[src/rtl/pc_pkg.sv]
// Shared constants and types for the state-machine program counter and its return stack.
package pc_pkg;

  localparam int unsigned PC_RESET_VAL = 0;

  // Next-address source, listed from lowest to highest priority.
  typedef enum logic [1:0] {
    PC_CMD_SEQ,
    PC_CMD_JMP,
    PC_CMD_CALL,
    PC_CMD_RET
  } pc_cmd_e;

endpackage

[src/rtl/pc_ret_stack.sv]
// Subroutine return-address LIFO with occupancy, sticky overflow/underflow flags and optional
// debug read port (PC_STACK_DBG_EN).
module pc_ret_stack #(
  parameter int unsigned AddrW = 5,
  parameter int unsigned Depth = 4,
  parameter int unsigned SpW   = $clog2(Depth + 1)
) (
  input  logic             clk_i,
  input  logic             rst_ni,
  input  logic             clr_i,
  input  logic             push_i,
  input  logic             pop_i,
  input  logic [AddrW-1:0] push_data_i,
  output logic [AddrW-1:0] top_o,
  output logic [SpW-1:0]   depth_o,
  output logic             empty_o,
  output logic             full_o,
  output logic             overflow_o,
  output logic             underflow_o
`ifdef PC_STACK_DBG_EN
  ,
  input  logic [SpW-1:0]   dbg_addr_i,
  output logic [AddrW-1:0] dbg_data_o
`endif
);

  logic [AddrW-1:0] mem_q [Depth];
  logic [SpW-1:0]   depth_q, depth_d;
  logic             overflow_q, overflow_d;
  logic             underflow_q, underflow_d;
  logic             push_en;

  assign empty_o     = (depth_q == '0);
  assign full_o      = (depth_q == SpW'(Depth));
  assign depth_o     = depth_q;
  assign overflow_o  = overflow_q;
  assign underflow_o = underflow_q;

  // Pop wins over push; a push into a full stack is dropped.
  assign push_en = push_i & ~pop_i & ~clr_i & ~full_o;

  always_comb begin
    depth_d     = depth_q;
    overflow_d  = overflow_q;
    underflow_d = underflow_q;
    if (clr_i) begin
      depth_d     = '0;
      overflow_d  = 1'b0;
      underflow_d = 1'b0;
    end else if (pop_i) begin
      if (empty_o) underflow_d = 1'b1;
      else         depth_d     = depth_q - 1'b1;
    end else if (push_i) begin
      if (full_o) overflow_d = 1'b1;
      else        depth_d    = depth_q + 1'b1;
    end
  end

  always_ff @(posedge clk_i) begin
    if (!rst_ni) begin
      depth_q     <= '0;
      overflow_q  <= 1'b0;
      underflow_q <= 1'b0;
    end else begin
      depth_q     <= depth_d;
      overflow_q  <= overflow_d;
      underflow_q <= underflow_d;
    end
  end

  // Entry contents need no reset: only slots below depth_q are ever read.
  always_ff @(posedge clk_i) begin
    for (int i = 0; i < int'(Depth); i++) begin
      if (push_en && depth_q == SpW'(i)) mem_q[i] <= push_data_i;
    end
  end

  always_comb begin
    top_o = '0;
    for (int i = 0; i < int'(Depth); i++) begin
      if (depth_q == SpW'(i + 1)) top_o = mem_q[i];
    end
  end

`ifdef PC_STACK_DBG_EN
  always_comb begin
    dbg_data_o = '0;
    for (int i = 0; i < int'(Depth); i++) begin
      if (dbg_addr_i == SpW'(i) && SpW'(i) < depth_q) dbg_data_o = mem_q[i];
    end
  end
`else
`endif

endmodule

[src/rtl/pc_stack.sv]
// State-machine program counter with wrap, jump and CALL/RET return stack.
// Define PC_STACK_DBG_EN to expose the dbg_addr/dbg_data stack read port.
module pc_stack
  import pc_pkg::*;
#(
  parameter int unsigned ADDR_W = 5,
  parameter int unsigned DEPTH  = 4,
  parameter int unsigned SP_W   = $clog2(DEPTH + 1)
) (
  input  logic              clk,
  input  logic              reset,
  input  logic              penable,
  input  logic              stalled,
  input  logic              restart,
  input  logic              jmp,
  input  logic              call,
  input  logic              ret,
  input  logic [ADDR_W-1:0] din,
  input  logic [ADDR_W-1:0] pend,
  input  logic [ADDR_W-1:0] wrap_target,
  output logic [ADDR_W-1:0] dout,
  output logic [ADDR_W-1:0] index,
  output logic [SP_W-1:0]   depth,
  output logic              stack_empty,
  output logic              stack_full,
  output logic              overflow,
  output logic              underflow
`ifdef PC_STACK_DBG_EN
  ,
  input  logic [SP_W-1:0]   dbg_addr,
  output logic [ADDR_W-1:0] dbg_data
`endif
);

  logic [ADDR_W-1:0] index_q, index_d;
  logic [ADDR_W-1:0] seq_addr, next_addr, stk_top;
  logic              adv;
  pc_cmd_e           cmd;

  assign adv      = penable & ~stalled & ~restart;
  assign seq_addr = (index_q == pend) ? wrap_target : index_q + 1'b1;

  always_comb begin
    if (ret)       cmd = PC_CMD_RET;
    else if (call) cmd = PC_CMD_CALL;
    else if (jmp)  cmd = PC_CMD_JMP;
    else           cmd = PC_CMD_SEQ;
  end

  always_comb begin
    next_addr = seq_addr;
    unique case (cmd)
      PC_CMD_RET:  next_addr = stack_empty ? seq_addr : stk_top;
      PC_CMD_CALL: next_addr = din;
      PC_CMD_JMP:  next_addr = din;
      PC_CMD_SEQ:  next_addr = seq_addr;
    endcase
  end

  always_comb begin
    index_d = index_q;
    if (restart)  index_d = ADDR_W'(PC_RESET_VAL);
    else if (adv) index_d = next_addr;
  end

  always_ff @(posedge clk) begin
    if (!reset) index_q <= ADDR_W'(PC_RESET_VAL);
    else        index_q <= index_d;
  end

  assign dout  = adv ? next_addr : index_q;
  assign index = index_q;

  // The return address is the wrap-adjusted sequential successor of the call site.
  pc_ret_stack #(
    .AddrW (ADDR_W),
    .Depth (DEPTH),
    .SpW   (SP_W)
  ) u_ret_stack (
    .clk_i       (clk),
    .rst_ni      (reset),
    .clr_i       (restart),
    .push_i      (adv && cmd == PC_CMD_CALL),
    .pop_i       (adv && cmd == PC_CMD_RET),
    .push_data_i (seq_addr),
    .top_o       (stk_top),
    .depth_o     (depth),
    .empty_o     (stack_empty),
    .full_o      (stack_full),
    .overflow_o  (overflow),
    .underflow_o (underflow)
`ifdef PC_STACK_DBG_EN
    ,
    .dbg_addr_i  (dbg_addr),
    .dbg_data_o  (dbg_data)
`endif
  );

endmodule

[config.mk]
export PLATFORM = asap7
export DESIGN_NAME = pc_stack
export DESIGN_NICKNAME = d
export VERILOG_FILES = /design/src/rtl/pc_pkg.sv /design/src/rtl/pc_ret_stack.sv /design/src/rtl/pc_stack.sv
export SDC_FILE = /design/constraint.sdc
export NUM_CORES = 1
export LEC_CHECK = 0
export ABC_AREA = 1
export CORE_MARGIN = 1
export CORE_UTILIZATION = 50
export CORNER = WC
export CTS_CLUSTER_DIAMETER = 15
export DETAILED_ROUTE_END_ITERATION = 8
export DONT_BUFFER_PORTS = 1
export PLACE_DENSITY = 0.76
export SLEW_MARGIN = 20
export SYNTH_ARGS = -nofsm -noshare
export SYNTH_HDL_FRONTEND = slang
export SYNTH_SLANG_ARGS = --single-unit
[constraint.sdc]
# times in ps, capacitances in fF
create_clock -name clk -period 1090 [get_ports clk]
set_input_delay 54.5 -clock clk [delete_from_list [all_inputs] [get_ports clk]]
set_output_delay 54.5 -clock clk [all_outputs]
set_load 5 [all_outputs]
==> impl_metrics.xml, run 1 <==
<?xml version="1.0" encoding="UTF-8"?>
<metrics>
  <group name="run_status">
    <metric name="status" unit="">completed</metric>
  </group>
  <group name="worst_setup_path">
    <metric name="regToRegEndpoint" unit="">u_ret_stack.depth_o[2]</metric>
    <metric name="reg2reg_slack" unit="ps">572</metric>
    <metric name="cp_slowest_stage_delay" unit="ps">132</metric>
    <metric name="critical_path.startpoint_type" unit="">flop</metric>
    <metric name="crit_arrival" unit="ps">594</metric>
    <metric name="worstPathCellList" unit="">INVx1, AND3x1, AO21x1, OAI21x1, NAND2x1, OAI21x1, INVx1</metric>
    <metric name="cp-endpoint" unit="">dout[4]</metric>
    <metric name="crit_path_class" unit="">reg -&gt; out</metric>
    <metric name="cp.depth" unit="">7</metric>
    <metric name="critPathTopFamily" unit="">buffers and inverters</metric>
    <metric name="cp.required" unit="ps">1036</metric>
    <metric name="depth_of_the_worst_register_to_register_path" unit="">6</metric>
    <metric name="crit_path_top_delay_cell" unit="">DFFHQNx1</metric>
    <metric name="worst_r2r_startpoint" unit="">u_ret_stack.depth_o[2]</metric>
    <metric name="worst_setup_path_end_kind" unit="">primary output</metric>
    <metric name="timing.critical_path.from" unit="">u_ret_stack.depth_o[2]</metric>
    <metric name="path_max_fanout" unit="">11</metric>
    <metric name="critPathBufInv" unit="">2</metric>
  </group>
  <group name="sta">
    <metric name="hold_ws" unit="ps">13.8</metric>
    <metric name="finalHoldViolCount" unit="">0</metric>
    <metric name="tightest_slew" unit="ps">219</metric>
    <metric name="total_negative_slack_for_setup_checks" unit="ps">0</metric>
    <metric name="achievable-frequency" unit="GHz">1.54</metric>
    <metric name="layout_setup_ws" unit="ps">441</metric>
    <metric name="drv_slew" unit="">0</metric>
    <metric name="slew_hr" unit="%">31.6</metric>
    <metric name="finalSetupViolations" unit="">0</metric>
    <metric name="finalCriticalPeriod" unit="ps">649</metric>
    <metric name="unrepaired_setup_endpoints_after_global_routing" unit="">false</metric>
    <metric name="timing.final.crit_share" unit="%">59.5</metric>
    <metric name="fin_skew" unit="ps">7.16</metric>
  </group>
  <group name="logic_synthesis">
    <metric name="synthesis.area" unit="µm²">29.4</metric>
    <metric name="yosys.area.top_type" unit="">DFFHQNx1</metric>
    <metric name="synth_area_leaders" unit="">DFFHQNx1 30%, NOR2x1 11%, AO21x1 9.2%, INVx1 7.1%, OAI21x1 7.1%</metric>
    <metric name="synth.top_cell.area_share" unit="%">29.7</metric>
    <metric name="post_synth_inst_count" unit="">256</metric>
    <metric name="synth_cell_type_count" unit="">29</metric>
    <metric name="postSynthRegisterBits" unit="">30</metric>
    <metric name="synth_fp_nets" unit="">279</metric>
    <metric name="syn_avg_cell_area" unit="µm²">0.115</metric>
    <metric name="synth_sequential_area_ratio" unit="%">29.7</metric>
    <metric name="synth_warnings" unit="">1</metric>
  </group>
  <group name="route">
    <metric name="routedLengthm2" unit="µm">200</metric>
    <metric name="detailedRoute.firstPassIterationCount" unit="">2</metric>
    <metric name="wirelength" unit="µm">509</metric>
    <metric name="vias_post_dr" unit="">1978</metric>
    <metric name="routed_wl_m3" unit="µm">222</metric>
    <metric name="remaining_antenna_violation_count_after_routing" unit="">0</metric>
    <metric name="dr_wl_m4" unit="µm">70</metric>
    <metric name="detail_route.iter0.violations" unit="">27</metric>
    <metric name="wl_per_cell" unit="µm">1.64</metric>
    <metric name="post_drt_via_cell_ratio" unit="">6.38</metric>
    <metric name="drc" unit="">0</metric>
  </group>
  <group name="placement">
    <metric name="finalWeightedCongestion" unit="">0.535</metric>
    <metric name="dp_cells" unit="">304</metric>
    <metric name="port_buffers" unit="">0</metric>
    <metric name="dp_hpwl" unit="µm">416</metric>
    <metric name="post-place-ws" unit="ps">526</metric>
  </group>
  <group name="global_route">
    <metric name="number_of_global_route_vias_before_repair" unit="">1903</metric>
    <metric name="grt_start_max_net_pins" unit="">13</metric>
    <metric name="first_pass_grt_wire_length" unit="µm">852</metric>
    <metric name="global_route.overflow_total" unit="">0</metric>
    <metric name="gr-usage-all-layers" unit="%">7.31</metric>
  </group>
  <group name="floorplan">
    <metric name="placementRows" unit="">28</metric>
    <metric name="initial_utilization" unit="%">51.1</metric>
    <metric name="core_area" unit="µm²">57.6</metric>
    <metric name="die_height" unit="µm">9.67</metric>
    <metric name="chipWidth" unit="µm">9.67</metric>
    <metric name="i_o_pin_count" unit="">40</metric>
    <metric name="floorplan.die_area" unit="µm²">93.5</metric>
  </group>
  <group name="power">
    <metric name="static-leakage-power" unit="µW">0.366</metric>
    <metric name="vdd_drop_max" unit="V">0.000405</metric>
    <metric name="power_density" unit="nW/µm²">1650</metric>
  </group>
  <group name="clock_tree">
    <metric name="ctsLongestPathBuffers" unit="">2</metric>
    <metric name="cts.sink_count" unit="">30</metric>
    <metric name="cts.reportedPaths.clkPinSlew" unit="ps">43</metric>
    <metric name="ctsHtreeMaxLevel" unit="">2</metric>
    <metric name="cts_tree" unit="">built</metric>
    <metric name="clockRootBuffer" unit="">BUFx2</metric>
    <metric name="holdBufCountCts" unit="">0</metric>
    <metric name="clkLatencyLatePin" unit="ps">73</metric>
    <metric name="cts_made_buffers" unit="">5</metric>
    <metric name="cts-resized-gates" unit="">0</metric>
    <metric name="cts_post_setup_buffers_inserted" unit="">0</metric>
  </group>
  <group name="run">
    <metric name="cap_viol_max_count" unit="">0</metric>
  </group>
  <group name="final_layout">
    <metric name="area_delta_synth_final" unit="%">4.36</metric>
    <metric name="layout.cells.most_common_list" unit="">48 x INVx1, 38 x NOR2x1, 31 x AO21x1, 30 x DFFHQNx1, 18 x OAI21x1</metric>
    <metric name="final_layout_size_suffix_gt1_share" unit="%">15.4</metric>
    <metric name="insertedDiodeCount" unit="">0</metric>
    <metric name="finish.cell_count_without_fillers" unit="">310</metric>
    <metric name="leading_cell_type_in_the_layout_fill_and_taps_excluded" unit="">INVx1</metric>
    <metric name="nNetsFinal" unit="">278</metric>
  </group>
  <group name="hold_path">
    <metric name="worstHoldPathType" unit="">in -&gt; reg</metric>
  </group>
</metrics>
## how the worst min path moves through the flow
stage / start / to / slack, ps / cells after the start
after floorplan: reset / u_ret_stack.depth_o[0] / 95 / 3
after global placement: reset / u_ret_stack.depth_o[0] / 99 / 3
after detailed placement: reset / u_ret_stack.depth_o[0] / 100 / 3
after CTS: reset / u_ret_stack.depth_o[2] / 13 / 3
after global routing: reset / u_ret_stack.depth_o[2] / 12 / 3
final: reset / u_ret_stack.depth_o[2] / 14 / 3
## cells in the mapped netlist, drive strengths merged
cell type   n
XOR2        6
AOI21      12
XNOR2       3
NOR2       41
INV        53
AND3        9
DFFHQN     30
AOI211      1
NOR3        4
AO22        1
OR4        13
OAI21      18
AND4        4
NAND3       2
BUF         8
AO21       31
AND2       10
NAND2       7
OR3         1
OA21        2
## where the power goes
group / total, µW / switching, µW / internal (µW)
Combinational: 9.16 / 5.39 / 3.50
Clock: 12.9 / 7.94 / 4.96
Sequential: 28.7 / 0.984 / 27.6
## kinds of logic after synthesis
family,Yosys count,share of synthesized area [%]
and+or+nand+nor,91,31.5
AOI/OAI and AO/OA,65,22.8
buffers and inverters,61,11.1
DFF,30,29.7
xor gates and xnor gates,9,4.91
## registers in the layout, summed over array words and instances, names as in the netlist
| register | flops |
|---|---|
| u_ret_stack.underflow_o | 1 |
| u_ret_stack.mem_q | 20 |
| u_ret_stack.depth_o | 3 |
| u_ret_stack.overflow_o | 1 |
| index | 5 |
## per-layer routing
layer / vias up / global-route usage, % / part of all wire, %
M1: 818 / - / -
M2: 1021 / 16.6 / 39
M3: 118 / 13.5 / 44
M4: 21 / 3.31 / 14
M5: 0 / 2.37 / 3.1
M6: 0 / 0 / 0
M7: - / 0 / 0
## stage by stage
stage	utilization (%)	instance area (µm²)	power (µW)
floorplan	-	29.4	38.3
global placement	52.5	30.2	38.9
detailed placement	52.5	30.2	38.9
CTS	53.3	30.7	50.9
global route	53.3	30.7	52.2
finish	53.3	30.7	50.7
## layout make-up
type | count | area (µm²)
inverters | 53 | 2.42
flip-flops and latches | 30 | 8.75
multi-input cells | 165 | 17.4
clock buffers | 6 | 0.481
well taps | 56 | 1.63
fillers | 335 | 26.9
## tightest hold or removal path: cells and delay by family
kind	cells	cell delay [ps]
and+or+nand+nor	1	34
AOI/OAI and AO/OA	2	25
Power figures use the tool's default switching activity.
==> run 2, diff against run 1 <==
ABC_AREA = 0   (was 1)
clock period = 680 ps   (was 1090 ps; I/O delays follow)
==> run 2 against run 1 <==
Compared with the run above:
- clock-buffer cell count grew 1
- sequential power grew 60%
- via count shrank 1.8%
- flip-flop and latch count is the same
- highest routed layer unchanged
- core utilization grew 1.6 points
- final cell count shrank 7.7%
- global-route usage grew 0.45 points
==> impl_metrics.xml, run 2 <==
<?xml version="1.0" encoding="UTF-8"?>
<metrics>
  <group name="run_status">
    <metric name="status" unit="">completed</metric>
  </group>
  <group name="power">
    <metric name="report.power.total" unit="µW">89.5</metric>
    <metric name="static-leakage-power" unit="µW">0.395</metric>
    <metric name="power_density" unit="nW/µm²">3040</metric>
    <metric name="vdd_drop_max" unit="V">0.000695</metric>
  </group>
  <group name="sta">
    <metric name="slew_hr" unit="%">44.4</metric>
    <metric name="drv_slew" unit="">0</metric>
    <metric name="timing.final.crit_share" unit="%">90.9</metric>
    <metric name="achievable-frequency" unit="GHz">1.62</metric>
    <metric name="layout_setup_ws" unit="ps">61.7</metric>
    <metric name="total_negative_slack_for_setup_checks" unit="ps">0</metric>
    <metric name="tightest_slew" unit="ps">178</metric>
    <metric name="finalHoldViolCount" unit="">0</metric>
    <metric name="finalCriticalPeriod" unit="ps">618</metric>
    <metric name="unrepaired_setup_endpoints_after_global_routing" unit="">false</metric>
    <metric name="fin_skew" unit="ps">9.54</metric>
    <metric name="finalSetupViolations" unit="">0</metric>
  </group>
  <group name="final_layout">
    <metric name="registers.top_by_ff_count" unit="">u_ret_stack.mem_q</metric>
    <metric name="layout.cells.most_common_list" unit="">30 x OA21x2, 30 x DFFHQNx1, 29 x NAND2x1, 23 x INVx1, 19 x BUFx2</metric>
    <metric name="area_delta_synth_final" unit="%">7.57</metric>
    <metric name="postLayoutCoreUtil" unit="%">55.0</metric>
    <metric name="final_layout_size_suffix_gt1_share" unit="%">34.5</metric>
    <metric name="insertedDiodeCount" unit="">0</metric>
    <metric name="post-route-cell-area" unit="µm²">29.4</metric>
    <metric name="largest_register_ffs" unit="">20</metric>
    <metric name="filler_cell_count" unit="">292</metric>
    <metric name="nNetsFinal" unit="">254</metric>
  </group>
  <group name="floorplan">
    <metric name="placementRows" unit="">27</metric>
    <metric name="floorplan.die_area" unit="µm²">88.3</metric>
    <metric name="chipWidth" unit="µm">9.40</metric>
    <metric name="i_o_pin_count" unit="">40</metric>
    <metric name="core_area" unit="µm²">53.5</metric>
    <metric name="initial_utilization" unit="%">51.1</metric>
    <metric name="die_height" unit="µm">9.40</metric>
  </group>
  <group name="logic_synthesis">
    <metric name="postSynthRegisterBits" unit="">30</metric>
    <metric name="synth_warnings" unit="">1</metric>
    <metric name="yosys.area.top_type" unit="">DFFHQNx1</metric>
    <metric name="synth_sequential_area_ratio" unit="%">32.0</metric>
    <metric name="syn_avg_cell_area" unit="µm²">0.121</metric>
    <metric name="synth_area_leaders" unit="">DFFHQNx1 32%, OA21x2 11%, NAND2x1 9.3%, OR3x1 5.1%, AO21x1 4.8%</metric>
    <metric name="synth.top_cell.area_share" unit="%">32.0</metric>
    <metric name="synth_fp_nets" unit="">249</metric>
    <metric name="synthArstFlopShare" unit="%">0</metric>
    <metric name="ys.flop_type" unit="">DFFHQNx1</metric>
    <metric name="post_synth_most_frequent_cells" unit="">30 x DFFHQNx1, 30 x OA21x2, 29 x NAND2x1, 23 x INVx1, 16 x OR3x1</metric>
    <metric name="post_synth_inst_count" unit="">226</metric>
    <metric name="synthesis.area" unit="µm²">27.4</metric>
    <metric name="synth_cell_type_count" unit="">26</metric>
  </group>
  <group name="placement">
    <metric name="finalWeightedCongestion" unit="">0.515</metric>
    <metric name="dpl_cell_area" unit="µm²">28.0</metric>
    <metric name="post-place-ws" unit="ps">157</metric>
    <metric name="dp_hpwl" unit="µm">385</metric>
    <metric name="port_buffers" unit="">0</metric>
  </group>
  <group name="hold_path">
    <metric name="worstHoldPathType" unit="">in -&gt; reg</metric>
  </group>
  <group name="route">
    <metric name="wl_per_cell" unit="µm">1.84</metric>
    <metric name="drc" unit="">0</metric>
    <metric name="detail_route.iter0.violations" unit="">27</metric>
    <metric name="wirelength" unit="µm">526</metric>
    <metric name="post_drt_via_cell_ratio" unit="">6.79</metric>
    <metric name="remaining_antenna_violation_count_after_routing" unit="">0</metric>
    <metric name="vias_post_dr" unit="">1943</metric>
    <metric name="detailedRoute.firstPassIterationCount" unit="">2</metric>
  </group>
  <group name="clock_tree">
    <metric name="cts_made_buffers" unit="">5</metric>
    <metric name="ctsHtreeMaxLevel" unit="">2</metric>
    <metric name="clkLatencyLatePin" unit="ps">79</metric>
    <metric name="cts_post_setup_buffers_inserted" unit="">0</metric>
    <metric name="cts.sink_count" unit="">30</metric>
    <metric name="clockRootBuffer" unit="">BUFx2</metric>
    <metric name="cts_tree" unit="">built</metric>
    <metric name="ctsLongestPathBuffers" unit="">2</metric>
    <metric name="cts.reportedPaths.clkPinSlew" unit="ps">52</metric>
  </group>
  <group name="worst_setup_path">
    <metric name="path_max_fanout" unit="">13</metric>
    <metric name="cp.required" unit="ps">646</metric>
    <metric name="worst_r2r_startpoint" unit="">index[1]</metric>
    <metric name="cp-endpoint" unit="">dout[1]</metric>
    <metric name="reg2reg_slack" unit="ps">160</metric>
    <metric name="worst_setup_path_end_kind" unit="">primary output</metric>
    <metric name="regToRegEndpoint" unit="">index[4]</metric>
    <metric name="crit_arrival" unit="ps">584</metric>
    <metric name="timing.critical_path.from" unit="">index[1]</metric>
    <metric name="critical_path.startpoint_type" unit="">flop</metric>
    <metric name="depth_of_the_worst_register_to_register_path" unit="">6</metric>
    <metric name="crit_path_class" unit="">reg -&gt; out</metric>
  </group>
  <group name="global_route">
    <metric name="grt_start_max_net_pins" unit="">16</metric>
    <metric name="gr-usage-all-layers" unit="%">7.76</metric>
    <metric name="global_route.overflow_total" unit="">0</metric>
    <metric name="first_pass_grt_wire_length" unit="µm">853</metric>
    <metric name="number_of_global_route_vias_before_repair" unit="">1818</metric>
  </group>
  <group name="run">
    <metric name="cap_viol_max_count" unit="">0</metric>
  </group>
</metrics>
run 2: changes by cell type in the layout (fill, tap and decap cells not counted), sizes merged, moves of 7 or more:
cell   delta
NOR2     -35
INV      -29
OA21     +28
NAND2    +23
AO21     -16
BUF      +15
OR3      +15
OAI21    -14
OR4       -9
OA211     +7
run 2: routing by layer:
metal	track usage (%)	up-vias	routed length [µm]
M3	14.5	137	248
M1	-	762	-
M7	0	-	0
M4	3.45	31	59
M5	3.55	0	29
M2	16.6	1013	189
M6	0	0	0
run 2: worst max-delay path, stage by stage, from the launching register on:
cell,delay [ps]
DFFHQNx1,125
XNOR2x1,47
OR5x1,139
NAND2x2,40
OA21x2,48
AOI211x1,44
AOI21x1,61
run 2: where the power goes:
group / switching (µW) / internal, µW
logic: 5.96 / 6.42
clock network: 15.1 / 16.0
registers: 1.60 / 44.1
run 2: how the worst min path moves through the flow:
| stage | from | to | slack (ps) | depth (start not counted) |
|---|---|---|---|---|
| floorplan | reset | index[0] | 66 | 2 |
| global placement | reset | u_ret_stack.depth_o[0] | 77 | 2 |
| finish | wrap_target[4] | u_ret_stack.mem_q[0][4] | 5 | 2 |
| CTS | wrap_target[0] | index[0] | 0.9 | 3 |
| detailed placement | reset | u_ret_stack.depth_o[0] | 77 | 2 |
| global route | din[2] | index[2] | 2 | 3 |
run 2: logic make-up (layout without fill, tap and decap cells):
family,Yosys count,count (layout),synth area share [%]
compound gates,71,71,28.3
xor+xnor,9,9,5.49
buf+inv,39,45,8.69
flops,30,30,32.0
simple gates,77,77,25.6
run 2: timing repair:
item / in CTS / in global routing
hold endpoints to repair: 8 / 5
hold buffers: 4 / 4
resized for setup: 0 / 0
run 2: final cells by class:
type,instances,area [µm²],share of cell area [%]
inverter,23,1.01,3.42
clock buffer,7,0.773,2.63
timing repair buffer,14,1.02,3.47
tap,54,1.57,5.35
clock inverter,1,0.0729,0.248
multi-input combinational,157,16.2,55.2
sequential,30,8.75,29.7
run 2: metrics by stage:
step                      cells  hold slack (ps)
after floorplan             226             66.2
after CTS                   282            0.882
final                       286             5.46
after global routing        286             1.88
after global placement      270             77.0
after detailed placement    270             77.0
==> run 3, diff against run 2 <==
MAX_ROUTING_LAYER = M5   (was default)
==> run 3 against run 2 <==
Compared with the run above:
- via count shrank 2.1%
- cell area shrank 1.5%
- non-clock buffer count shrank 3
- core utilization shrank 0.82 points
- maximum frequency grew 0.59%
- power shrank 8.2%
- clock power shrank 23%
- setup slack gained 3.6 ps
==> impl_metrics.xml, run 3 (synthesis gave the netlist of run 2 again) <==
<?xml version="1.0" encoding="UTF-8"?>
<metrics>
  <group name="clock_tree">
    <metric name="ctsLongestPathBuffers" unit="">2</metric>
    <metric name="cts_post_setup_buffers_inserted" unit="">0</metric>
    <metric name="clkLatencyLatePin" unit="ps">77</metric>
    <metric name="ctsHtreeMaxLevel" unit="">2</metric>
    <metric name="cts_tree" unit="">built</metric>
    <metric name="cts-resized-gates" unit="">0</metric>
    <metric name="cts.reportedPaths.clkPinSlew" unit="ps">46</metric>
    <metric name="holdBufCountCts" unit="">3</metric>
    <metric name="clockRootBuffer" unit="">BUFx2</metric>
    <metric name="cts.sink_count" unit="">30</metric>
    <metric name="cts_made_buffers" unit="">5</metric>
  </group>
  <group name="global_route">
    <metric name="number_of_global_route_vias_before_repair" unit="">1763</metric>
    <metric name="grt_start_max_net_pins" unit="">16</metric>
    <metric name="gr-usage-all-layers" unit="%">9.61</metric>
    <metric name="first_pass_grt_wire_length" unit="µm">826</metric>
    <metric name="global_route.overflow_total" unit="">0</metric>
  </group>
  <group name="route">
    <metric name="routed_wl_m3" unit="µm">236</metric>
    <metric name="remaining_antenna_violation_count_after_routing" unit="">0</metric>
    <metric name="detail_route.iter0.violations" unit="">37</metric>
    <metric name="wl_per_cell" unit="µm">1.80</metric>
    <metric name="post_drt_via_cell_ratio" unit="">6.72</metric>
    <metric name="dr_wl_m4" unit="µm">43</metric>
    <metric name="drc" unit="">0</metric>
    <metric name="routedLengthm2" unit="µm">196</metric>
    <metric name="wirelength" unit="µm">510</metric>
    <metric name="vias_post_dr" unit="">1902</metric>
    <metric name="detailedRoute.firstPassIterationCount" unit="">2</metric>
    <metric name="highest-signal-layer" unit="">M5</metric>
  </group>
  <group name="worst_setup_path">
    <metric name="critPathBufInv" unit="">0</metric>
    <metric name="reg2reg_slack" unit="ps">162</metric>
    <metric name="cp.depth" unit="">6</metric>
    <metric name="critical_path.startpoint_type" unit="">flop</metric>
    <metric name="critPathTopFamily" unit="">simple AND/OR/NAND/NOR gates</metric>
    <metric name="crit_arrival" unit="ps">581</metric>
    <metric name="regToRegEndpoint" unit="">index[4]</metric>
    <metric name="worstPathCellList" unit="">XNOR2x1, OR5x1, NAND2x2, OA21x2, AOI211x1, AOI21x1</metric>
    <metric name="depth_of_the_worst_register_to_register_path" unit="">6</metric>
    <metric name="cp_slowest_stage_delay" unit="ps">138</metric>
    <metric name="cp.required" unit="ps">646</metric>
    <metric name="crit_path_top_delay_cell" unit="">OR5x1</metric>
    <metric name="cp-endpoint" unit="">dout[1]</metric>
    <metric name="path_max_fanout" unit="">13</metric>
    <metric name="crit_path_class" unit="">reg -&gt; out</metric>
    <metric name="timing.critical_path.from" unit="">index[1]</metric>
    <metric name="worst_r2r_startpoint" unit="">index[1]</metric>
    <metric name="worst_setup_path_end_kind" unit="">primary output</metric>
  </group>
  <group name="placement">
    <metric name="finalWeightedCongestion" unit="">0.564</metric>
    <metric name="dpl_cell_area" unit="µm²">28.0</metric>
    <metric name="dp_hpwl" unit="µm">384</metric>
    <metric name="port_buffers" unit="">0</metric>
  </group>
  <group name="floorplan">
    <metric name="i_o_pin_count" unit="">40</metric>
    <metric name="chipWidth" unit="µm">9.40</metric>
    <metric name="floorplan.die_area" unit="µm²">88.3</metric>
    <metric name="core_area" unit="µm²">53.5</metric>
    <metric name="placementRows" unit="">27</metric>
    <metric name="initial_utilization" unit="%">51.1</metric>
    <metric name="die_height" unit="µm">9.40</metric>
  </group>
  <group name="final_layout">
    <metric name="insertedDiodeCount" unit="">0</metric>
    <metric name="largest_register_ffs" unit="">20</metric>
    <metric name="layout.cells.most_common_list" unit="">30 x OA21x2, 30 x DFFHQNx1, 29 x NAND2x1, 23 x INVx1</metric>
    <metric name="post-route-cell-area" unit="µm²">29.0</metric>
    <metric name="final_layout_size_suffix_gt1_share" unit="%">33.6</metric>
    <metric name="registers.top_by_ff_count" unit="">u_ret_stack.mem_q</metric>
    <metric name="nNetsFinal" unit="">251</metric>
    <metric name="area_delta_synth_final" unit="%">5.97</metric>
  </group>
  <group name="sta">
    <metric name="drv_slew" unit="">0</metric>
    <metric name="timing.final.crit_share" unit="%">90.4</metric>
    <metric name="finalSetupViolations" unit="">0</metric>
    <metric name="finalHoldViolCount" unit="">0</metric>
    <metric name="achievable-frequency" unit="GHz">1.63</metric>
    <metric name="tightest_slew" unit="ps">176</metric>
    <metric name="total_negative_slack_for_setup_checks" unit="ps">0</metric>
    <metric name="unrepaired_setup_endpoints_after_global_routing" unit="">false</metric>
    <metric name="fin_skew" unit="ps">7.41</metric>
    <metric name="slew_hr" unit="%">45.1</metric>
    <metric name="finalCriticalPeriod" unit="ps">615</metric>
  </group>
  <group name="power">
    <metric name="comb_power_share" unit="%">15.2</metric>
    <metric name="p_clk_share" unit="%">29.1</metric>
    <metric name="switching_share" unit="%">27.4</metric>
    <metric name="power_density" unit="nW/µm²">2830</metric>
    <metric name="total_switching_power" unit="µW">22.5</metric>
    <metric name="report.power.total" unit="µW">82.1</metric>
    <metric name="static-leakage-power" unit="µW">0.387</metric>
    <metric name="pwr-share-seq" unit="%">55.7</metric>
    <metric name="vdd_drop_max" unit="V">0.000733</metric>
    <metric name="cell_internal_power_dissipation" unit="µW">59.3</metric>
  </group>
  <group name="run">
    <metric name="cap_viol_max_count" unit="">0</metric>
  </group>
  <group name="hold_path">
    <metric name="worstHoldPathType" unit="">in -&gt; reg</metric>
  </group>
  <group name="run_status">
    <metric name="status" unit="">completed</metric>
  </group>
</metrics>
-- run 3: worst min-delay path by stage --
stage / endpoint / cells past startpoint / slack (ps) / start
after global routing: index[1] / 3 / 0.4 / din[1]
after detailed placement: u_ret_stack.depth_o[0] / 2 / 77 / reset
final: index[0] / 3 / 3 / wrap_target[0]
after CTS: index[0] / 3 / 1 / din[0]
after floorplan: index[0] / 2 / 66 / reset
after global placement: u_ret_stack.depth_o[0] / 2 / 77 / reset
-- run 3: per-stage QoR --
stage | hold slack [ps] | setup slack, ps | std cells | utilization, %
global route | 0.397 | 43.2 | 283 | 54.1
detailed placement | 77.3 | 157 | 270 | 52.3
floorplan | 66.2 | 213 | 226 | -
global placement | 77.0 | 162 | 270 | 52.3
finish | 2.92 | 65.3 | 283 | 54.1
CTS | 1.22 | 64.2 | 281 | 53.9
-- run 3: power groups by stage --
| stage | clock network (µW) | logic (µW) | registers, µW |
|---|---|---|---|
| after CTS | 24.1 | 12.3 | 45.8 |
| after global routing | 25.7 | 13.0 | 45.9 |
| after detailed placement | 0 | 11.9 | 47.5 |
| after global placement | 0 | 11.9 | 47.5 |
| final | 23.9 | 12.5 | 45.8 |
| after floorplan | 0 | 11.7 | 47.2 |
-- run 3: area by class of cell --
type / count / area [µm²]
clock buffer: 6 / 0.481
clock inverter: 2 / 0.146
fill: 298 / 24.6
inverter: 23 / 1.01
multi-input combinational: 157 / 16.2
sequential: 30 / 8.75
tap: 54 / 1.57
timing repair buffer: 11 / 0.802
-- run 3: layer usage --
layer / track usage [%] / up-vias
M1: - / 758
M2: 16.1 / 1022
M3: 13.7 / 88
M4: 2.93 / 34
M5: 3.60 / 0
M6: - / 0
M7: - / -
-- run 3: worst reg2reg max path, stage delays in order (launching register included) --
cell      delay (ps)
DFFHQNx1         125
XNOR2x1           47
OR5x1            138
NAND2x1           45
OA21x2            50
AO22x2            57
AND2x2            36
